## config.mk

```make
export PLATFORM = ihp-sg13g2
export DESIGN_NAME = bus_txn_arbiter_flat
export DESIGN_NICKNAME = d
export VERILOG_FILES = /design/src/rtl/bus_arb_pkg.sv /design/src/rtl/bus_txn_arbiter_if.sv /design/src/rtl/rr_picker.sv /design/src/rtl/bus_txn_arbiter.sv /design/src/flat_wrapper.sv
export SDC_FILE = /design/constraint.sdc
export NUM_CORES = 1
export LEC_CHECK = 0
export CAP_MARGIN = 20
export CORE_MARGIN = 30
export CORE_UTILIZATION = 40
export DETAILED_ROUTE_END_ITERATION = 8
export DONT_BUFFER_PORTS = 1
export PLACE_DENSITY = 0.58
export SYNTH_ARGS = -nofsm -noshare
export SYNTH_HDL_FRONTEND = slang
export SYNTH_HIERARCHICAL = 1
export SYNTH_SLANG_ARGS = --single-unit
export TNS_END_PERCENT = 100
```

## constraint.sdc

```tcl
create_clock -name clk -period 1.6 [get_ports clk]
set_input_delay 0.4 -clock clk [delete_from_list [all_inputs] [get_ports clk]]
set_output_delay 0.4 -clock clk [all_outputs]
set_load 0.05 [all_outputs]
```

## src/rtl/bus_arb_pkg.sv

```systemverilog
// Shared types and constants for the bus transaction arbiter.
// - arb_state_t : arbiter FSM states (2-bit encoding)
// - RW_READ / RW_WRITE : encoding of the per-requester direction bit
// - TXN_CNT_W : width of the served-transaction debug counter
package bus_arb_pkg;

  typedef enum logic [1:0] {
    S_IDLE    = 2'd0,
    S_ISSUE   = 2'd1,
    S_WAIT    = 2'd2,
    S_RELEASE = 2'd3
  } arb_state_t;

  localparam logic RW_READ  = 1'b1;
  localparam logic RW_WRITE = 1'b0;

  localparam int TXN_CNT_W = 8;

endpackage

```

## src/rtl/bus_txn_arbiter_if.sv

```systemverilog
// Bundle of requester-side and engine-side signals around bus_txn_arbiter.
// Ports (all carried in the interface):
//   req_i/rw_i           requester request level and direction
//   grant_o/done_o/valid_o  per-requester grant, completion and read-data pulses
//   err_o                watchdog abort pulse
//   tgt_req_o/tgt_rw_o   engine start pulse and held direction
//   tgt_done_i/tgt_dv_i  engine completion and data-valid pulses
//   txn_cnt_o            served-transaction counter
// Modports: slave = the arbiter itself, master = the surrounding logic
// (requesters plus engine) that drives the arbiter inputs.
interface bus_txn_arbiter_if
  import bus_arb_pkg::*;
#(
  parameter int NUM_REQ = 4
);

  logic [NUM_REQ-1:0]   req_i;
  logic [NUM_REQ-1:0]   rw_i;
  logic [NUM_REQ-1:0]   grant_o;
  logic [NUM_REQ-1:0]   done_o;
  logic [NUM_REQ-1:0]   valid_o;
  logic                 err_o;
  logic                 tgt_req_o;
  logic                 tgt_rw_o;
  logic                 tgt_done_i;
  logic                 tgt_dv_i;
  logic [TXN_CNT_W-1:0] txn_cnt_o;

  modport slave (
    input  req_i, rw_i, tgt_done_i, tgt_dv_i,
    output grant_o, done_o, valid_o, err_o, tgt_req_o, tgt_rw_o, txn_cnt_o
  );

  modport master (
    output req_i, rw_i, tgt_done_i, tgt_dv_i,
    input  grant_o, done_o, valid_o, err_o, tgt_req_o, tgt_rw_o, txn_cnt_o
  );

endinterface

```

## src/rtl/rr_picker.sv

```systemverilog
// Combinational round-robin picker.
// Searches ptr_i+1, ptr_i+2, ... (modulo NUM_REQ) and returns the first
// requester whose req_i bit is set and whose mask_i bit is clear.
// Ports:
//   req_i   in  NUM_REQ  request vector
//   mask_i  in  NUM_REQ  requesters excluded from this search
//   ptr_i   in  IW       index of the most recently served requester
//   valid_o out 1        some unmasked request is active
//   win_o   out IW       winning requester index (0 when valid_o is low)
module rr_picker #(
  parameter int NUM_REQ = 4,
  parameter int IW      = $clog2(NUM_REQ)
) (
  input  logic [NUM_REQ-1:0] req_i,
  input  logic [NUM_REQ-1:0] mask_i,
  input  logic [IW-1:0]      ptr_i,
  output logic               valid_o,
  output logic [IW-1:0]      win_o
);

  localparam logic [IW:0] NUM_REQ_W = (IW+1)'(NUM_REQ);

  logic [NUM_REQ-1:0] req_eff_s;
  logic [IW:0]        cand_s;
  logic               hit_s;

  // First-match search in rotating order; one extra bit on cand_s holds ptr+i before the wrap.
  always_comb begin
    req_eff_s = req_i & ~mask_i;
    valid_o   = 1'b0;
    win_o     = '0;
    cand_s    = '0;
    hit_s     = 1'b0;
    for (int i = 1; i <= NUM_REQ; i++) begin
      cand_s  = {1'b0, ptr_i} + (IW+1)'(i);
      cand_s  = (cand_s >= NUM_REQ_W) ? (cand_s - NUM_REQ_W) : cand_s;
      hit_s   = !valid_o && req_eff_s[cand_s[IW-1:0]];
      win_o   = hit_s ? cand_s[IW-1:0] : win_o;
      valid_o = valid_o || hit_s;
    end
  end

endmodule

```

## src/rtl/bus_txn_arbiter.sv

```systemverilog
// Round-robin arbiter sharing one bus transaction engine between NUM_REQ
// requesters, one transaction in flight at a time.
// Ports:
//   clk   clock
//   rst   synchronous active-high reset
//   bus   bus_txn_arbiter_if.slave: requester req/rw in, grant/done/valid out,
//         engine start/direction out, engine done/data-valid in, err_o,
//         8-bit served-transaction counter
// Parameters: NUM_REQ (2..8), WDOG_CYCLES (watchdog timeout in S_WAIT).
// Build option: define ARB_WATCHDOG_EN to abort a transaction that sees no
// engine done for WDOG_CYCLES cycles; without it err_o is tied low and the
// arbiter waits for the engine indefinitely.
// Output timing: every output is a register. grant_o/tgt_req_o rise on the
// edge that leaves S_ISSUE; done_o/valid_o/err_o are set on the edge that
// enters S_RELEASE and cleared on the next edge.
module bus_txn_arbiter
  import bus_arb_pkg::*;
#(
  parameter int NUM_REQ     = 4,
  parameter int WDOG_CYCLES = 16
) (
  input  logic              clk,
  input  logic              rst,
  bus_txn_arbiter_if.slave  bus
);

  localparam int                 IW  = $clog2(NUM_REQ);
  localparam logic [NUM_REQ-1:0] ONE = NUM_REQ'(1);

  if (NUM_REQ < 2 || NUM_REQ > 8 || WDOG_CYCLES < 1) begin : g_bad_params
    $error("bus_txn_arbiter: unsupported NUM_REQ or WDOG_CYCLES");
  end

  arb_state_t           state_r;
  logic [IW-1:0]        ptr_r;
  logic [IW-1:0]        win_r;
  logic                 rw_r;
  logic [NUM_REQ-1:0]   grant_r;
  logic [NUM_REQ-1:0]   done_r;
  logic [NUM_REQ-1:0]   valid_r;
  logic                 tgt_req_r;
  logic                 tgt_rw_r;
  logic [TXN_CNT_W-1:0] cnt_r;

  logic [NUM_REQ-1:0]   win_onehot_s;
  logic [NUM_REQ-1:0]   mask_s;
  logic                 pick_valid_s;
  logic [IW-1:0]        pick_idx_s;

`ifdef ARB_WATCHDOG_EN
  localparam int            WDOG_W    = (WDOG_CYCLES > 1) ? $clog2(WDOG_CYCLES) : 1;
  localparam logic [WDOG_W-1:0] WDOG_LAST = WDOG_W'(WDOG_CYCLES - 1);

  logic [WDOG_W-1:0]    wdog_r;
  logic                 err_r;
`endif

  assign win_onehot_s = ONE << win_r;

  // In S_RELEASE the finishing requester still holds req_i (it drops it only
  // after seeing done_o), so it is excluded from the back-to-back pick.
  assign mask_s = (state_r == S_RELEASE) ? win_onehot_s : '0;

  rr_picker #(
    .NUM_REQ (NUM_REQ),
    .IW      (IW)
  ) u_rr_picker (
    .req_i   (bus.req_i),
    .mask_i  (mask_s),
    .ptr_i   (ptr_r),
    .valid_o (pick_valid_s),
    .win_o   (pick_idx_s)
  );

  // Arbitration FSM with all outputs registered.
  always_ff @(posedge clk) begin
    if (rst) begin
      state_r   <= S_IDLE;
      ptr_r     <= IW'(NUM_REQ - 1);
      win_r     <= '0;
      rw_r      <= RW_WRITE;
      grant_r   <= '0;
      done_r    <= '0;
      valid_r   <= '0;
      tgt_req_r <= 1'b0;
      tgt_rw_r  <= 1'b0;
      cnt_r     <= '0;
`ifdef ARB_WATCHDOG_EN
      wdog_r    <= '0;
      err_r     <= 1'b0;
`endif
    end else begin
      // Pulse outputs default low every cycle.
      done_r    <= '0;
      valid_r   <= '0;
      tgt_req_r <= 1'b0;
`ifdef ARB_WATCHDOG_EN
      err_r     <= 1'b0;
`endif
      case (state_r)
        S_IDLE: begin
          if (pick_valid_s) begin
            win_r   <= pick_idx_s;
            rw_r    <= bus.rw_i[pick_idx_s];
            state_r <= S_ISSUE;
          end
        end

        S_ISSUE: begin
          tgt_req_r <= 1'b1;
          tgt_rw_r  <= rw_r;
          grant_r   <= win_onehot_s;
`ifdef ARB_WATCHDOG_EN
          wdog_r    <= '0;
`endif
          state_r   <= S_WAIT;
        end

        S_WAIT: begin
          if (bus.tgt_done_i) begin
            done_r   <= win_onehot_s;
            valid_r  <= win_onehot_s & {NUM_REQ{bus.tgt_dv_i && (rw_r == RW_READ)}};
            grant_r  <= '0;
            tgt_rw_r <= 1'b0;
            ptr_r    <= win_r;
            cnt_r    <= cnt_r + TXN_CNT_W'(1);
            state_r  <= S_RELEASE;
          end
`ifdef ARB_WATCHDOG_EN
          else if (wdog_r == WDOG_LAST) begin
            // Abort: the winner is released with an error, nothing is counted.
            done_r   <= win_onehot_s;
            err_r    <= 1'b1;
            grant_r  <= '0;
            tgt_rw_r <= 1'b0;
            ptr_r    <= win_r;
            state_r  <= S_RELEASE;
          end else begin
            wdog_r   <= wdog_r + WDOG_W'(1);
          end
`endif
        end

        S_RELEASE: begin
          if (pick_valid_s) begin
            win_r   <= pick_idx_s;
            rw_r    <= bus.rw_i[pick_idx_s];
            state_r <= S_ISSUE;
          end else begin
            state_r <= S_IDLE;
          end
        end

        default: begin
          state_r <= S_IDLE;
        end
      endcase
    end
  end

  assign bus.grant_o   = grant_r;
  assign bus.done_o    = done_r;
  assign bus.valid_o   = valid_r;
  assign bus.tgt_req_o = tgt_req_r;
  assign bus.tgt_rw_o  = tgt_rw_r;
  assign bus.txn_cnt_o = cnt_r;
`ifdef ARB_WATCHDOG_EN
  assign bus.err_o     = err_r;
`else
  assign bus.err_o     = 1'b0;
`endif

endmodule

```

## src/flat_wrapper.sv

```systemverilog
// flat-port wrapper written by rule: the top's interface ports become plain ports
module bus_txn_arbiter_flat import bus_arb_pkg::*;
#(
  parameter int NUM_REQ     = 4,
  parameter int WDOG_CYCLES = 16
)
  (clk, rst, bus_req_i, bus_rw_i, bus_tgt_done_i, bus_tgt_dv_i, bus_grant_o, bus_done_o, bus_valid_o, bus_err_o, bus_tgt_req_o, bus_tgt_rw_o, bus_txn_cnt_o);
  bus_txn_arbiter_if #(.NUM_REQ(NUM_REQ)) bus_i ();
  input  logic clk;
  input  logic rst;
  input wire logic [$bits(bus_i.req_i)-1:0] bus_req_i;
  input wire logic [$bits(bus_i.rw_i)-1:0] bus_rw_i;
  input wire logic [$bits(bus_i.tgt_done_i)-1:0] bus_tgt_done_i;
  input wire logic [$bits(bus_i.tgt_dv_i)-1:0] bus_tgt_dv_i;
  output wire logic [$bits(bus_i.grant_o)-1:0] bus_grant_o;
  output wire logic [$bits(bus_i.done_o)-1:0] bus_done_o;
  output wire logic [$bits(bus_i.valid_o)-1:0] bus_valid_o;
  output wire logic [$bits(bus_i.err_o)-1:0] bus_err_o;
  output wire logic [$bits(bus_i.tgt_req_o)-1:0] bus_tgt_req_o;
  output wire logic [$bits(bus_i.tgt_rw_o)-1:0] bus_tgt_rw_o;
  output wire logic [$bits(bus_i.txn_cnt_o)-1:0] bus_txn_cnt_o;
  assign bus_i.req_i = bus_req_i;
  assign bus_i.rw_i = bus_rw_i;
  assign bus_i.tgt_done_i = bus_tgt_done_i;
  assign bus_i.tgt_dv_i = bus_tgt_dv_i;
  assign bus_grant_o = bus_i.grant_o;
  assign bus_done_o = bus_i.done_o;
  assign bus_valid_o = bus_i.valid_o;
  assign bus_err_o = bus_i.err_o;
  assign bus_tgt_req_o = bus_i.tgt_req_o;
  assign bus_tgt_rw_o = bus_i.tgt_rw_o;
  assign bus_txn_cnt_o = bus_i.txn_cnt_o;
  bus_txn_arbiter #(.NUM_REQ(NUM_REQ), .WDOG_CYCLES(WDOG_CYCLES)) u_core (.clk(clk), .rst(rst), .bus(bus_i));
endmodule
```

# Yosys cells after proc, flatten, opt, wreduce, memory -nomap -nowiden
# Cells that the tools add are included.
# word_totals
ff_bits	29
latchBits	0
ram_bits	0
romBits	0
input_bits	12
out_inout_bits	23
wordCells	85
mem_count	0
# classes
add_sub_neg	9
multipliers	0
n_div	0
n_lt_le_gt_ge	9
n_eq_ne	5
n_shift	1
mux	28
bitwise	5
n_reduce_logical	18
# op_table
cell	count
$mux W2	10
$lt A2 B3 Y1 const B	5
$ge A3 B3 Y1 const B	4
$bmux W1 S2	5
$add A8 B1 Y8 const B	1
$and A4 B4 Y4	2
$mux W1	8
$mux W4	2
$pmux W2 S4	1
$pmux W4 S2	1
$reduce_and A2 Y1	4
$sub A2 B1 Y2 const B	4
$add A2 B2 Y3 const B	2
$eq A2 B2 Y1 const B	2
$logic_and A1 B1 Y1	4
$not A4 Y4	1
$shl A1 B2 Y4 const A	1
$add A2 B1 Y3 const B	1
$add A2 B3 Y3 const B	1
$logic_not A1 Y1	3
$logic_or A1 B1 Y1	3
$reduce_or A3 Y1	1
$eq A2 B1 Y1 const B	1
$logic_not A2 Y1	1
6 further kinds	7

# Longest topological paths before layout
# Gate-level depths: netlist of the first run.
# logic_depth
word_depth	17
mapped_depth	11
depth_no_buf	9

# Cells and area by module
# The synthesis of the first run kept the hierarchy.
# by_module_without_submodules
module	instances	cells_per_inst	area_each_um2	seq_area_each_um2
bus_txn_arbiter	1	130	2385.9	1420.7
rr_picker	1	20	186.8	0.0

# Least setup slack after synthesis of the first run
# OpenSTA, ideal clock, no wires.
# synth_path
path_kind	register to register
startpoint	register u_core.state_r[1]
endpoint	register u_core.rw_r
setup_time_ns	0.126
arrival_ns	1.288
t_required_ns	1.474
path_slack_ns	0.186
path_stages_with_launch	12
n_path_buf	2
period_less_slack_ns	1.414
cell_sequence	dfrbpq_1 buf_8 buf_1 nand2_1 nor2_1 nand2b_1 o21ai_1 a22oi_1 nand2_1 mux4_1 nand3_1 a21oi_1
# synth_via
elab_chain_len	17
word_cells_on_any_way	30
classes_between	eq/ne (1); mux (15); bitwise (2); reduce/logical (12)
# synth_lines
element	line	rtl
from (decl)	bus_txn_arbiter.sv:34	arb_state_t state_r;
from (signal assigned)	bus_txn_arbiter.sv:78	state_r <= S_IDLE;
from (signal assigned)	bus_txn_arbiter.sv:105	state_r <= S_ISSUE;
from (signal assigned)	bus_txn_arbiter.sv:116	state_r <= S_WAIT;
$eq A2 B2 Y1 *	bus_txn_arbiter.sv:62	assign mask_s = (state_r == S_RELEASE) ? win_onehot_s : '0;
$mux W4 *	bus_txn_arbiter.sv:62	
net u_core.mask_s[1]	bus_txn_arbiter.sv:46	logic [NUM_REQ-1:0] mask_s;
$not A4 Y4 *	rr_picker.sv:29	req_eff_s = req_i & ~mask_i;
$and A4 B4 Y4 *	rr_picker.sv:29	
$bmux W1 S2	rr_picker.sv:37	hit_s = !valid_o && req_eff_s[cand_s[IW-1:0]];
$mux W1 (implied by the code)	rr_picker.sv:37	
$logic_not A1 Y1	rr_picker.sv:37	
(+3 left out)	n/a	
$logic_and A1 B1 Y1	rr_picker.sv:37	
$logic_or A1 B1 Y1	rr_picker.sv:39	valid_o = valid_o || hit_s;
$logic_not A1 Y1	rr_picker.sv:37	
$logic_and A1 B1 Y1	rr_picker.sv:37	
$mux W2 *	rr_picker.sv:38	win_o = hit_s ? cand_s[IW-1:0] : win_o;
net u_core.pick_idx_s[0]	bus_txn_arbiter.sv:48	logic [IW-1:0] pick_idx_s;
$bmux W1 S2 *	bus_txn_arbiter.sv:104, bus_txn_arbiter.sv:147	
$mux W1 (implied by the code) *	bus_txn_arbiter.sv:104, bus_txn_arbiter.sv:147	
to (signal assigned)	bus_txn_arbiter.sv:104	rw_r <= bus.rw_i[pick_idx_s];
to (signal assigned)	bus_txn_arbiter.sv:147	rw_r <= bus.rw_i[pick_idx_s];
to (decl)	bus_txn_arbiter.sv:37	logic rw_r;
# The timed path passes the listed nets; every way through them passes the cells marked *. The select of a mux whose other input is x is not followed.
# A chain may end at the register's enable or synchronous reset.

# Worst setup path in the final report of the first run
# layout_path
startpoint	register u_core.state_r[0]
endpoint	register u_core.rw_r
# Same word-level chain as after synthesis.

==> results.sh, run 1 <==
export IMPL_ctsHoldBuffers=0
export IMPL_worstSetupEndpointType="register"
export IMPL_min_path_type="input pin to register"
export IMPL_root_buffer="buf_4"
export IMPL_period_minus_slack_ps=1410
export IMPL_drive_above_1_share=0.0576
export IMPL_power_share_clock=0.212
export IMPL_post_drt_wl_per_cell_um=25.5
export IMPL_dp_hpwl_um=3880
export IMPL_cp_start_kind="register"
export IMPL_setup_viol=0
export IMPL_ys_seq_elements=29
export IMPL_grt_pass1_wl_um=7390
export IMPL_vias_per_cell=5.51
export IMPL_yosysWarnings=5
export IMPL_drv_fanout=0
export IMPL_vias=1053
export IMPL_numCtsBuffers=9
export IMPL_nets=202
export IMPL_tightestPinTransition_ps=295
export IMPL_h_tree_depth=3
export IMPL_power_density_nw_per_um2=624
export IMPL_initial_core_util=0.407
export IMPL_die_w_um=140
export IMPL_ctsResizeCount=0
export IMPL_cts_tree="done"
export IMPL_area_growth_pct=13.1
export IMPL_relSlewSlack=0.882
export IMPL_overflow=0
export IMPL_drc=0
export IMPL_critPathTopFamily="simple AND/OR/NAND/NOR gates"
export IMPL_grt_max_degree=20
export IMPL_path_buf_inv=0
export IMPL_ios=35
export IMPL_die_y_um=140
export IMPL_critPathMaxFanout=7
export IMPL_cts_setup_buffers=0
export IMPL_drtIter0Drc=51
export IMPL_ys_seq_area_frac=0.552
export IMPL_gp_congestion=0.495
export IMPL_period_share=0.884
export IMPL_cts_sinks=29
export IMPL_grt_pass1_vias=1099
export IMPL_leakagePower_uw=0.221
export IMPL_yosysUniqueCellTypes=28
export IMPL_finalHoldViolCount=0
export IMPL_metal2_length_um=2820
export IMPL_slowest_delay_ps=250
export IMPL_final_antenna_net_count=0
export IMPL_slew_violations=0
export IMPL_drtPass1Iterations=4
export IMPL_critPathSlowestCell="dfrbpq_1"
export IMPL_pre_cts_slack_ps=205
export IMPL_clock_latency_ps=220
export IMPL_wl_metal4_um=53
export IMPL_drv_cap=0
export IMPL_syn_area_per_cell_sq_um=17.2
export IMPL_cp_required_ps=1700
export IMPL_syn_area_sq_um=2570
export IMPL_fin_skew_ps=6.88
export IMPL_status="completed"
export IMPL_rsz0062_at_grt="no"
export IMPL_ir_drop_mv=4.45
export IMPL_combinationalPowerShare=0.133
export IMPL_port_buffer_count=0
export IMPL_cpMostUsedCell="nand2_1"
export IMPL_n_fill_cell=393
export IMPL_fmax_ghz=0.707
export IMPL_switching_share=0.239
export IMPL_crit_arrival_ps=1510
export IMPL_antenna_found_initial=0
export IMPL_fin_ws_ps=186
export IMPL_taps=0
export IMPL_fin_setup_tns_ps=0
export IMPL_clk_pin_slew_worst_paths_ps=40
export IMPL_critical_path_cell_chain="nand2_1, nor2_1, nor2b_2, o21ai_1, nand2_1, a221oi_1, mux4_1, nand3_1, a21oi_1"
export IMPL_critPathKind="register to register"
export IMPL_intPower_uw=1380
export IMPL_syn_inst=150
export IMPL_dieArea_sq_um=19700
export IMPL_wl_metal3_um=2000
export IMPL_clockBufferDepth=2
export IMPL_grt_usage=0.0352
export IMPL_whs_ps=233
export IMPL_rows=21
export IMPL_seq_power_share=0.655
export IMPL_wl_um=4870
export IMPL_insertedDiodeCount=0
export IMPL_core_area_sq_um=6330
export IMPL_p_sw_uw=434
## cell usage in the layout, fill, tap and decap left out, drive strengths merged
cell	instances
xnor2	6
a22oi	2
nor3	5
nor2b	4
nor4	2
a21oi	4
nand2	18
or3	1
nand3	9
nand2b	6
inv	8
a221oi	6
mux4	1
o21ai	8
dfrbpq	29
a21o	1
and2	2
nand3b	3
nor2	24
tielo	1
or2	1
tiehi	29
xor2	3
nand4	1
buf	17
## metal layers
layer	share of wire	vias up	track usage
Metal4	0.011	0	0
Metal1	-	581	-
Metal5	0	-	0
Metal2	0.58	459	0.0927
Metal3	0.41	13	0.0528
## flip-flops by register name, summed over array words and instances (netlist names)
name                  cells
u_core/bus.txn_cnt_o      8
u_core/bus.done_o         4
u_core/bus.grant_o        4
u_core/bus.valid_o        4
u_core/ptr_r              2
u_core/state_r            2
u_core/win_r              2
u_core/bus.tgt_req_o      1
u_core/bus.tgt_rw_o       1
u_core/rw_r               1
## final timing paths
path	to	startpoint	slack, ps	cells after the start
setup / recovery	u_core/rw_r	u_core/state_r[0]	190	9
hold / removal	u_core/state_r[1]	rst	230	1
setup reg to reg	u_core/rw_r	u_core/state_r[0]	190	9
hold reg to reg	u_core/win_r[1]	u_core/win_r[1]	350	2
## kinds of logic after synthesis
kind of cell	share of synthesized area
AOI/OAI and AO/OA	0.0895
buffers and inverters	0.0381
DFF	0.552
muxes	0.0148
xor gates and xnor gates	0.0508
and+or+nand+nor	0.249
other	0.00564
## power by group through the flow
stage                     clock network (uW)  registers, uW  logic [uW]
after CTS                                393           1190         240
after detailed placement                   0           1200         238
after global routing                     427           1200         271
after floorplan                            0           1190         206
final                                    385           1190         242
after global placement                     0           1200         233
## Yosys cell counts
library cell  number  area, sq um
a22oi_1            2         21.7
inv_1              5         27.2
nand2_1           18          131
nor2_1            24          174
o21ai_1            8         72.6
a21oi_1            4         36.3
dfrbpq_1          29         1420
or2_1              1         9.07
nor2b_2            2         25.4
buf_8              1         23.6
tielo              1         7.26
buf_1              4         29.0
buf_2              2         18.1
nand3_1            9         81.6
tiehi              1         7.26
nand3b_1           3         38.1
nand2b_1           6         54.4
a21o_1             1         12.7
nor4_1             2         21.8
or3_1              1         12.7
a221oi_1           6         87.1
nor2b_1            2         18.1
nor3_1             5         45.4
mux4_1             1         38.1
nand4_1            1         10.9
and2_1             2         18.1
xor2_1             3         43.5
xnor2_1            6         87.1
## cell type report
cell class	count	area, sq um	share of cell area
sequential	29	1420	0.488
timing repair buffer	8	58.1	0.0200
multi-input combinational	107	1040	0.357
clock inverter	3	16.3	0.00561
clock buffer	9	131	0.0449
inverter	5	27.2	0.00935
tie	30	218	0.0748
## worst reg2reg max path: stages (launching register included)
cell,delay [ps]
dfrbpq_1,250
nand2_1,140
nor2_1,120
nor2b_2,80
o21ai_1,110
nand2_1,70
a221oi_1,220
mux4_1,140
nand3_1,80
a21oi_1,80
## per-stage QoR
step | area [sq um] | std cells | utilization | power [uW]
after CTS | 2910 | 191 | 0.460 | 1830
after global placement | 2760 | 179 | 0.437 | 1430
after detailed placement | 2760 | 179 | 0.437 | 1440
after global routing | 2910 | 191 | 0.460 | 1900
after floorplan | 2780 | 178 | - | 1390
final | 2910 | 191 | 0.460 | 1820
Note: power is estimated with default switching activity, not from simulation.
==> run 2: changes to the inputs <==
Settings changed: CORE_MARGIN 30 to 35.
Clock period 1.6 ns to 1.75 ns, I/O delays scaled along.
==> run 2 against run 1 <==
Effect of this change:
- first-iteration DRC count rose by 53%
- sequential power down 8%
- clock-buffer cell count is the same
- global-route usage shrank 0.27 points
- worst setup slack improved by 150 ps
- combinational power is 14% lower
- worst hold slack better by 37 ps
- sequential share of layout area increased by 0.37 points
- critical endpoint unchanged
- critical path depth unchanged
- via count rose by 4.3%
==> results.sh, run 2 (synthesized netlist as in run 1, its figures left out) <==
export IMPL_period_minus_slack_ps=1420
export IMPL_final_cell_mix="dfrbpq_1, tiehi, nor2_1"
export IMPL_ctsResizeCount=0
export IMPL_dp_cells=176
export IMPL_critPathMaxFanout=5
export IMPL_slowest_delay_ps=230
export IMPL_drv_fanout=0
export IMPL_fmax_ghz=0.705
export IMPL_design_area_sq_um=2890
export IMPL_clock_latency_ps=220
export IMPL_final_antenna_net_count=0
export IMPL_ios=35
export IMPL_rsz0062_at_grt="no"
export IMPL_cp_required_ps=1840
export IMPL_critical_path_cell_chain="nand2_1, nor2_1, nand2b_1, o21ai_1, a22oi_1, nand2_1, mux4_1, nand3_1, a21oi_1"
export IMPL_placed_cell_area_sq_um=2740
export IMPL_dieArea_sq_um=22600
export IMPL_antenna_found_initial=0
export IMPL_insertedDiodeCount=0
export IMPL_grt_pass1_wl_um=7700
export IMPL_wl_um=5110
export IMPL_port_buffer_count=0
export IMPL_metal2_length_um=2420
export IMPL_vias=1098
export IMPL_drc=0
export IMPL_rows=20
export IMPL_period_share=0.810
export IMPL_cts_sinks=29
export IMPL_ir_drop_mv=4.54
export IMPL_cpMostUsedCell="nand2_1"
export IMPL_vias_per_cell=5.84
export IMPL_area_growth_pct=12.3
export IMPL_n_fill_cell=380
export IMPL_fin_skew_ps=4.18
export IMPL_grt_max_degree=20
export IMPL_fin_cells=188
export IMPL_die_w_um=150
export IMPL_drtIter0Drc=78
export IMPL_die_y_um=150
export IMPL_nets=199
export IMPL_numCtsBuffers=9
export IMPL_relSlewSlack=0.877
export IMPL_finalHoldViolCount=0
export IMPL_gp_congestion=0.512
export IMPL_dp_hpwl_um=4190
export IMPL_fin_setup_tns_ps=0
export IMPL_wl_metal3_um=2470
export IMPL_h_tree_depth=3
export IMPL_critPathSlowestCell="mux4_1"
export IMPL_clockBufferDepth=2
export IMPL_core_area_sq_um=6060
export IMPL_setup_viol=0
export IMPL_power_density_nw_per_um2=572
export IMPL_status="completed"
export IMPL_drive_above_1_share=0.0585
export IMPL_cp_start_kind="register"
export IMPL_grt_usage=0.0325
export IMPL_post_drt_wl_per_cell_um=27.2
export IMPL_taps=0
export IMPL_cts_tree="done"
export IMPL_slew_violations=0
export IMPL_ctsHoldBuffers=0
export IMPL_overflow=0
export IMPL_grt_pass1_vias=1105
export IMPL_tightestPinTransition_ps=307
export IMPL_wl_metal4_um=197
export IMPL_worstSetupEndpointType="register"
export IMPL_critPathKind="register to register"
export IMPL_initial_core_util=0.425
export IMPL_clk_pin_slew_worst_paths_ps=40
export IMPL_p_total_uw=1650
export IMPL_leakagePower_uw=0.202
export IMPL_root_buffer="buf_4"
export IMPL_crit_arrival_ps=1510
export IMPL_min_path_type="input pin to register"
export IMPL_cts_setup_buffers=0
export IMPL_largest_reg_flops=8
export IMPL_drv_cap=0
export IMPL_drtPass1Iterations=4
[run 2: area by class of cell]
class	instances	area, sq um	share of cell area
Clock buffer	9	131	0.0452
Multi-Input combinational cell	107	1040	0.360
Clock inverter	3	16.3	0.00565
Sequential cell	29	1420	0.492
Inverter	5	27.2	0.00942
Timing Repair Buffer	5	36.3	0.0126
Tie cell	30	218	0.0754
[run 2: worst paths after layout]
check / from / endpoint / slack [ps] / cells past startpoint
worst max register to register: u_core/state_r[1] / u_core/rw_r / 330 / 9
worst min register to register: u_core/rw_r / u_core/bus.tgt_rw_o / 340 / 2
worst max-delay path: u_core/state_r[1] / u_core/rw_r / 330 / 9
worst min-delay path: rst / u_core/win_r[0] / 270 / 1
[run 2: per-layer routing]
| metal | track usage | share of wire |
|---|---|---|
| Metal5 | 0 | 0.0053 |
| Metal4 | 0.000201 | 0.039 |
| Metal3 | 0.0566 | 0.48 |
| Metal2 | 0.0749 | 0.47 |
[run 2: power breakdown]
part | internal, uW | total [uW] | switching [uW]
clock | 192 | 348 | 156
sequential | 988 | 1100 | 110
combinational | 81.7 | 207 | 125
total | 1260 | 1650 | 390
[run 2: worst max-delay path, delay by kind of cell (launching register included)]
| kind | cells | cell delay, ps |
|---|---|---|
| and+or+nand+nor | 5 | 600 |
| AOI/OAI and AO/OA | 3 | 250 |
| muxes | 1 | 230 |
| DFF | 1 | 220 |
[run 2: stage by stage]
stage               hold slack, ps   util  setup WS, ps
CTS                            272  0.477           340
detailed placement             329  0.452           358
global placement               324  0.452           413
global route                   257  0.477           189
floorplan                      287      -           336
finish                         270  0.477           332
==> run 3: changes to the inputs <==
Settings changed: PLACE_DENSITY 0.58 to 0.6.
Clock period 1.75 ns to 1.25 ns, I/O delays scaled along.
==> run 3 against run 2 <==
Effect of this change:
- worst hold slack worse by 120 ps
- final cell count is 13% higher
- clock-buffer cell count stayed put
- critical path type unchanged
- critical endpoint unchanged
- largest power group unchanged
==> results.sh, run 3 (synthesized netlist as in run 1, its figures left out) <==
export IMPL_worst_r2r_startpoint="u_core/win_r[0]"
export IMPL_clk_pin_slew_worst_paths_ps=40
export IMPL_root_buffer="buf_4"
export IMPL_leakagePower_uw=0.192
export IMPL_core_area_sq_um=6060
export IMPL_setup_viol=0
export IMPL_taps=0
export IMPL_rrSetupSlack_ps=10
export IMPL_drv_fanout=0
export IMPL_numCtsBuffers=9
export IMPL_rsz0062_at_grt="yes"
export IMPL_drc=0
export IMPL_dieArea_sq_um=22600
export IMPL_die_w_um=150
export IMPL_grt_pass1_vias=1221
export IMPL_worstSetupEndpointType="register"
export IMPL_p_total_uw=2380
export IMPL_final_antenna_net_count=0
export IMPL_cp_required_ps=1350
export IMPL_fmax_ghz=0.809
export IMPL_relSlewSlack=0.886
export IMPL_clockBufferDepth=2
export IMPL_wl_um=5390
export IMPL_drv_cap=0
export IMPL_ios=35
export IMPL_dp_hpwl_um=4250
export IMPL_reg2regPathDepth=9
export IMPL_fin_cells=213
export IMPL_cts_tree="done"
export IMPL_n_fill_cell=363
export IMPL_mostFrequentLayoutCell="tiehi"
export IMPL_cp_start_kind="register"
export IMPL_grt_max_degree=20
export IMPL_final_cell_mix="tiehi, buf_1, dfrbpq_1"
export IMPL_period_share=0.989
export IMPL_overflow=0
export IMPL_vias=1178
export IMPL_nets=224
export IMPL_largest_reg_flops=8
export IMPL_rr_endpoint="u_core/rw_r"
export IMPL_post_drt_wl_per_cell_um=25.3
export IMPL_h_tree_depth=3
export IMPL_fin_ws_ps=13.6
export IMPL_clock_latency_ps=220
export IMPL_tightestPinTransition_ps=285
export IMPL_critPathMaxFanout=5
export IMPL_pre_cts_slack_ps=1.01
export IMPL_period_minus_slack_ps=1240
export IMPL_rows=20
export IMPL_port_buffer_count=0
export IMPL_crit_arrival_ps=1330
export IMPL_finalHoldViolCount=0
export IMPL_antenna_found_initial=0
export IMPL_vias_per_cell=5.53
export IMPL_min_path_type="input pin to register"
export IMPL_area_growth_pct=21.8
export IMPL_setup_worst_path_start="u_core/win_r[0]"
export IMPL_endpoint="u_core/rw_r"
export IMPL_critPathKind="register to register"
export IMPL_fin_skew_ps=3.20
export IMPL_initial_core_util=0.425
export IMPL_cts_sinks=29
export IMPL_gp_congestion=0.506
export IMPL_die_y_um=150
export IMPL_dp_cells=193
export IMPL_slew_violations=0
export IMPL_insertedDiodeCount=0
export IMPL_ir_drop_mv=5.18
export IMPL_drtPass1Iterations=4
export IMPL_drive_above_1_share=0.127
export IMPL_grt_usage=0.0338
export IMPL_power_density_nw_per_um2=758
export IMPL_drtIter0Drc=60
export IMPL_grt_pass1_wl_um=8020
export IMPL_status="completed"
==> run 3: cell count changes in the layout (fill, tap and decap cells not counted), sizes merged <==
| cell | delta |
|---|---|
| buf | +25 |
==> run 3: what timing repair did <==
item | in CTS | in global routing
setup buffers | 3 | 5
endpoints found under the hold margin | 0 | 0
hold buffers | 0 | 0
gates resized for setup | 1 | 8
pin swaps | 2 | 7
endpoints found under the setup margin | 2 | 9
==> run 3: how the worst min path moves through the flow <==
stage | startpoint | endpoint | cells past startpoint
global route | rst | u_core/state_r[0] | 1
finish | rst | u_core/rw_r | 1
global placement | u_core/rw_r | u_core/rw_r | 2
CTS | rst | u_core/rw_r | 1
floorplan | u_core/rw_r | u_core/bus.tgt_rw_o | 2
detailed placement | u_core/rw_r | u_core/rw_r | 2
==> run 3: critical path: stages (launching register included) <==
cell and delay (ps):
dfrbpq_2 210, or2_1 100, nor2_2 40, nor2b_2 90, a21oi_1 90, o21ai_1 120
nand2_2 90, mux4_1 210, nand3_1 70, a21oi_1 80
==> run 3: layout make-up <==
| class | instances | area (sq um) | area share |
|---|---|---|---|
| Clock buffer | 9 | 131 | 0.0417 |
| Inverter | 5 | 27.2 | 0.00869 |
| Timing Repair Buffer | 30 | 227 | 0.0724 |
| Multi-Input combinational cell | 107 | 1090 | 0.347 |
| Clock inverter | 3 | 16.3 | 0.00521 |
| Tie cell | 30 | 218 | 0.0695 |
| Sequential cell | 29 | 1430 | 0.456 |
==> run 3: power by group <==
part / total [uW] / switching (uW) / internal [uW]
clock: 486 / 216 / 269
combinational: 368 / 221 / 147
sequential: 1520 / 132 / 1390
total: 2380 / 569 / 1810
==> run 3: per-layer routing <==
layer,track usage,part of all wire,wire (um),up-vias
Metal1,-,-,-,626
Metal2,0.0853,0.56,3020,540
Metal3,0.0535,0.43,2320,12
Metal4,0,0.0082,44,0
Metal5,0,0,0,-
==> run 3: stage by stage <==
| stage | utilization | TNS, ps | hold WS (ps) | area (sq um) |
|---|---|---|---|---|
| global route | 0.517 | -156 | 134 | 3130 |
| finish | 0.517 | 0 | 145 | 3130 |
| CTS | 0.504 | 0 | 146 | 3060 |
| detailed placement | 0.476 | 0 | 307 | 2890 |
| floorplan | - | -4.65 | 287 | 2810 |
| global placement | 0.476 | 0 | 310 | 2890 |
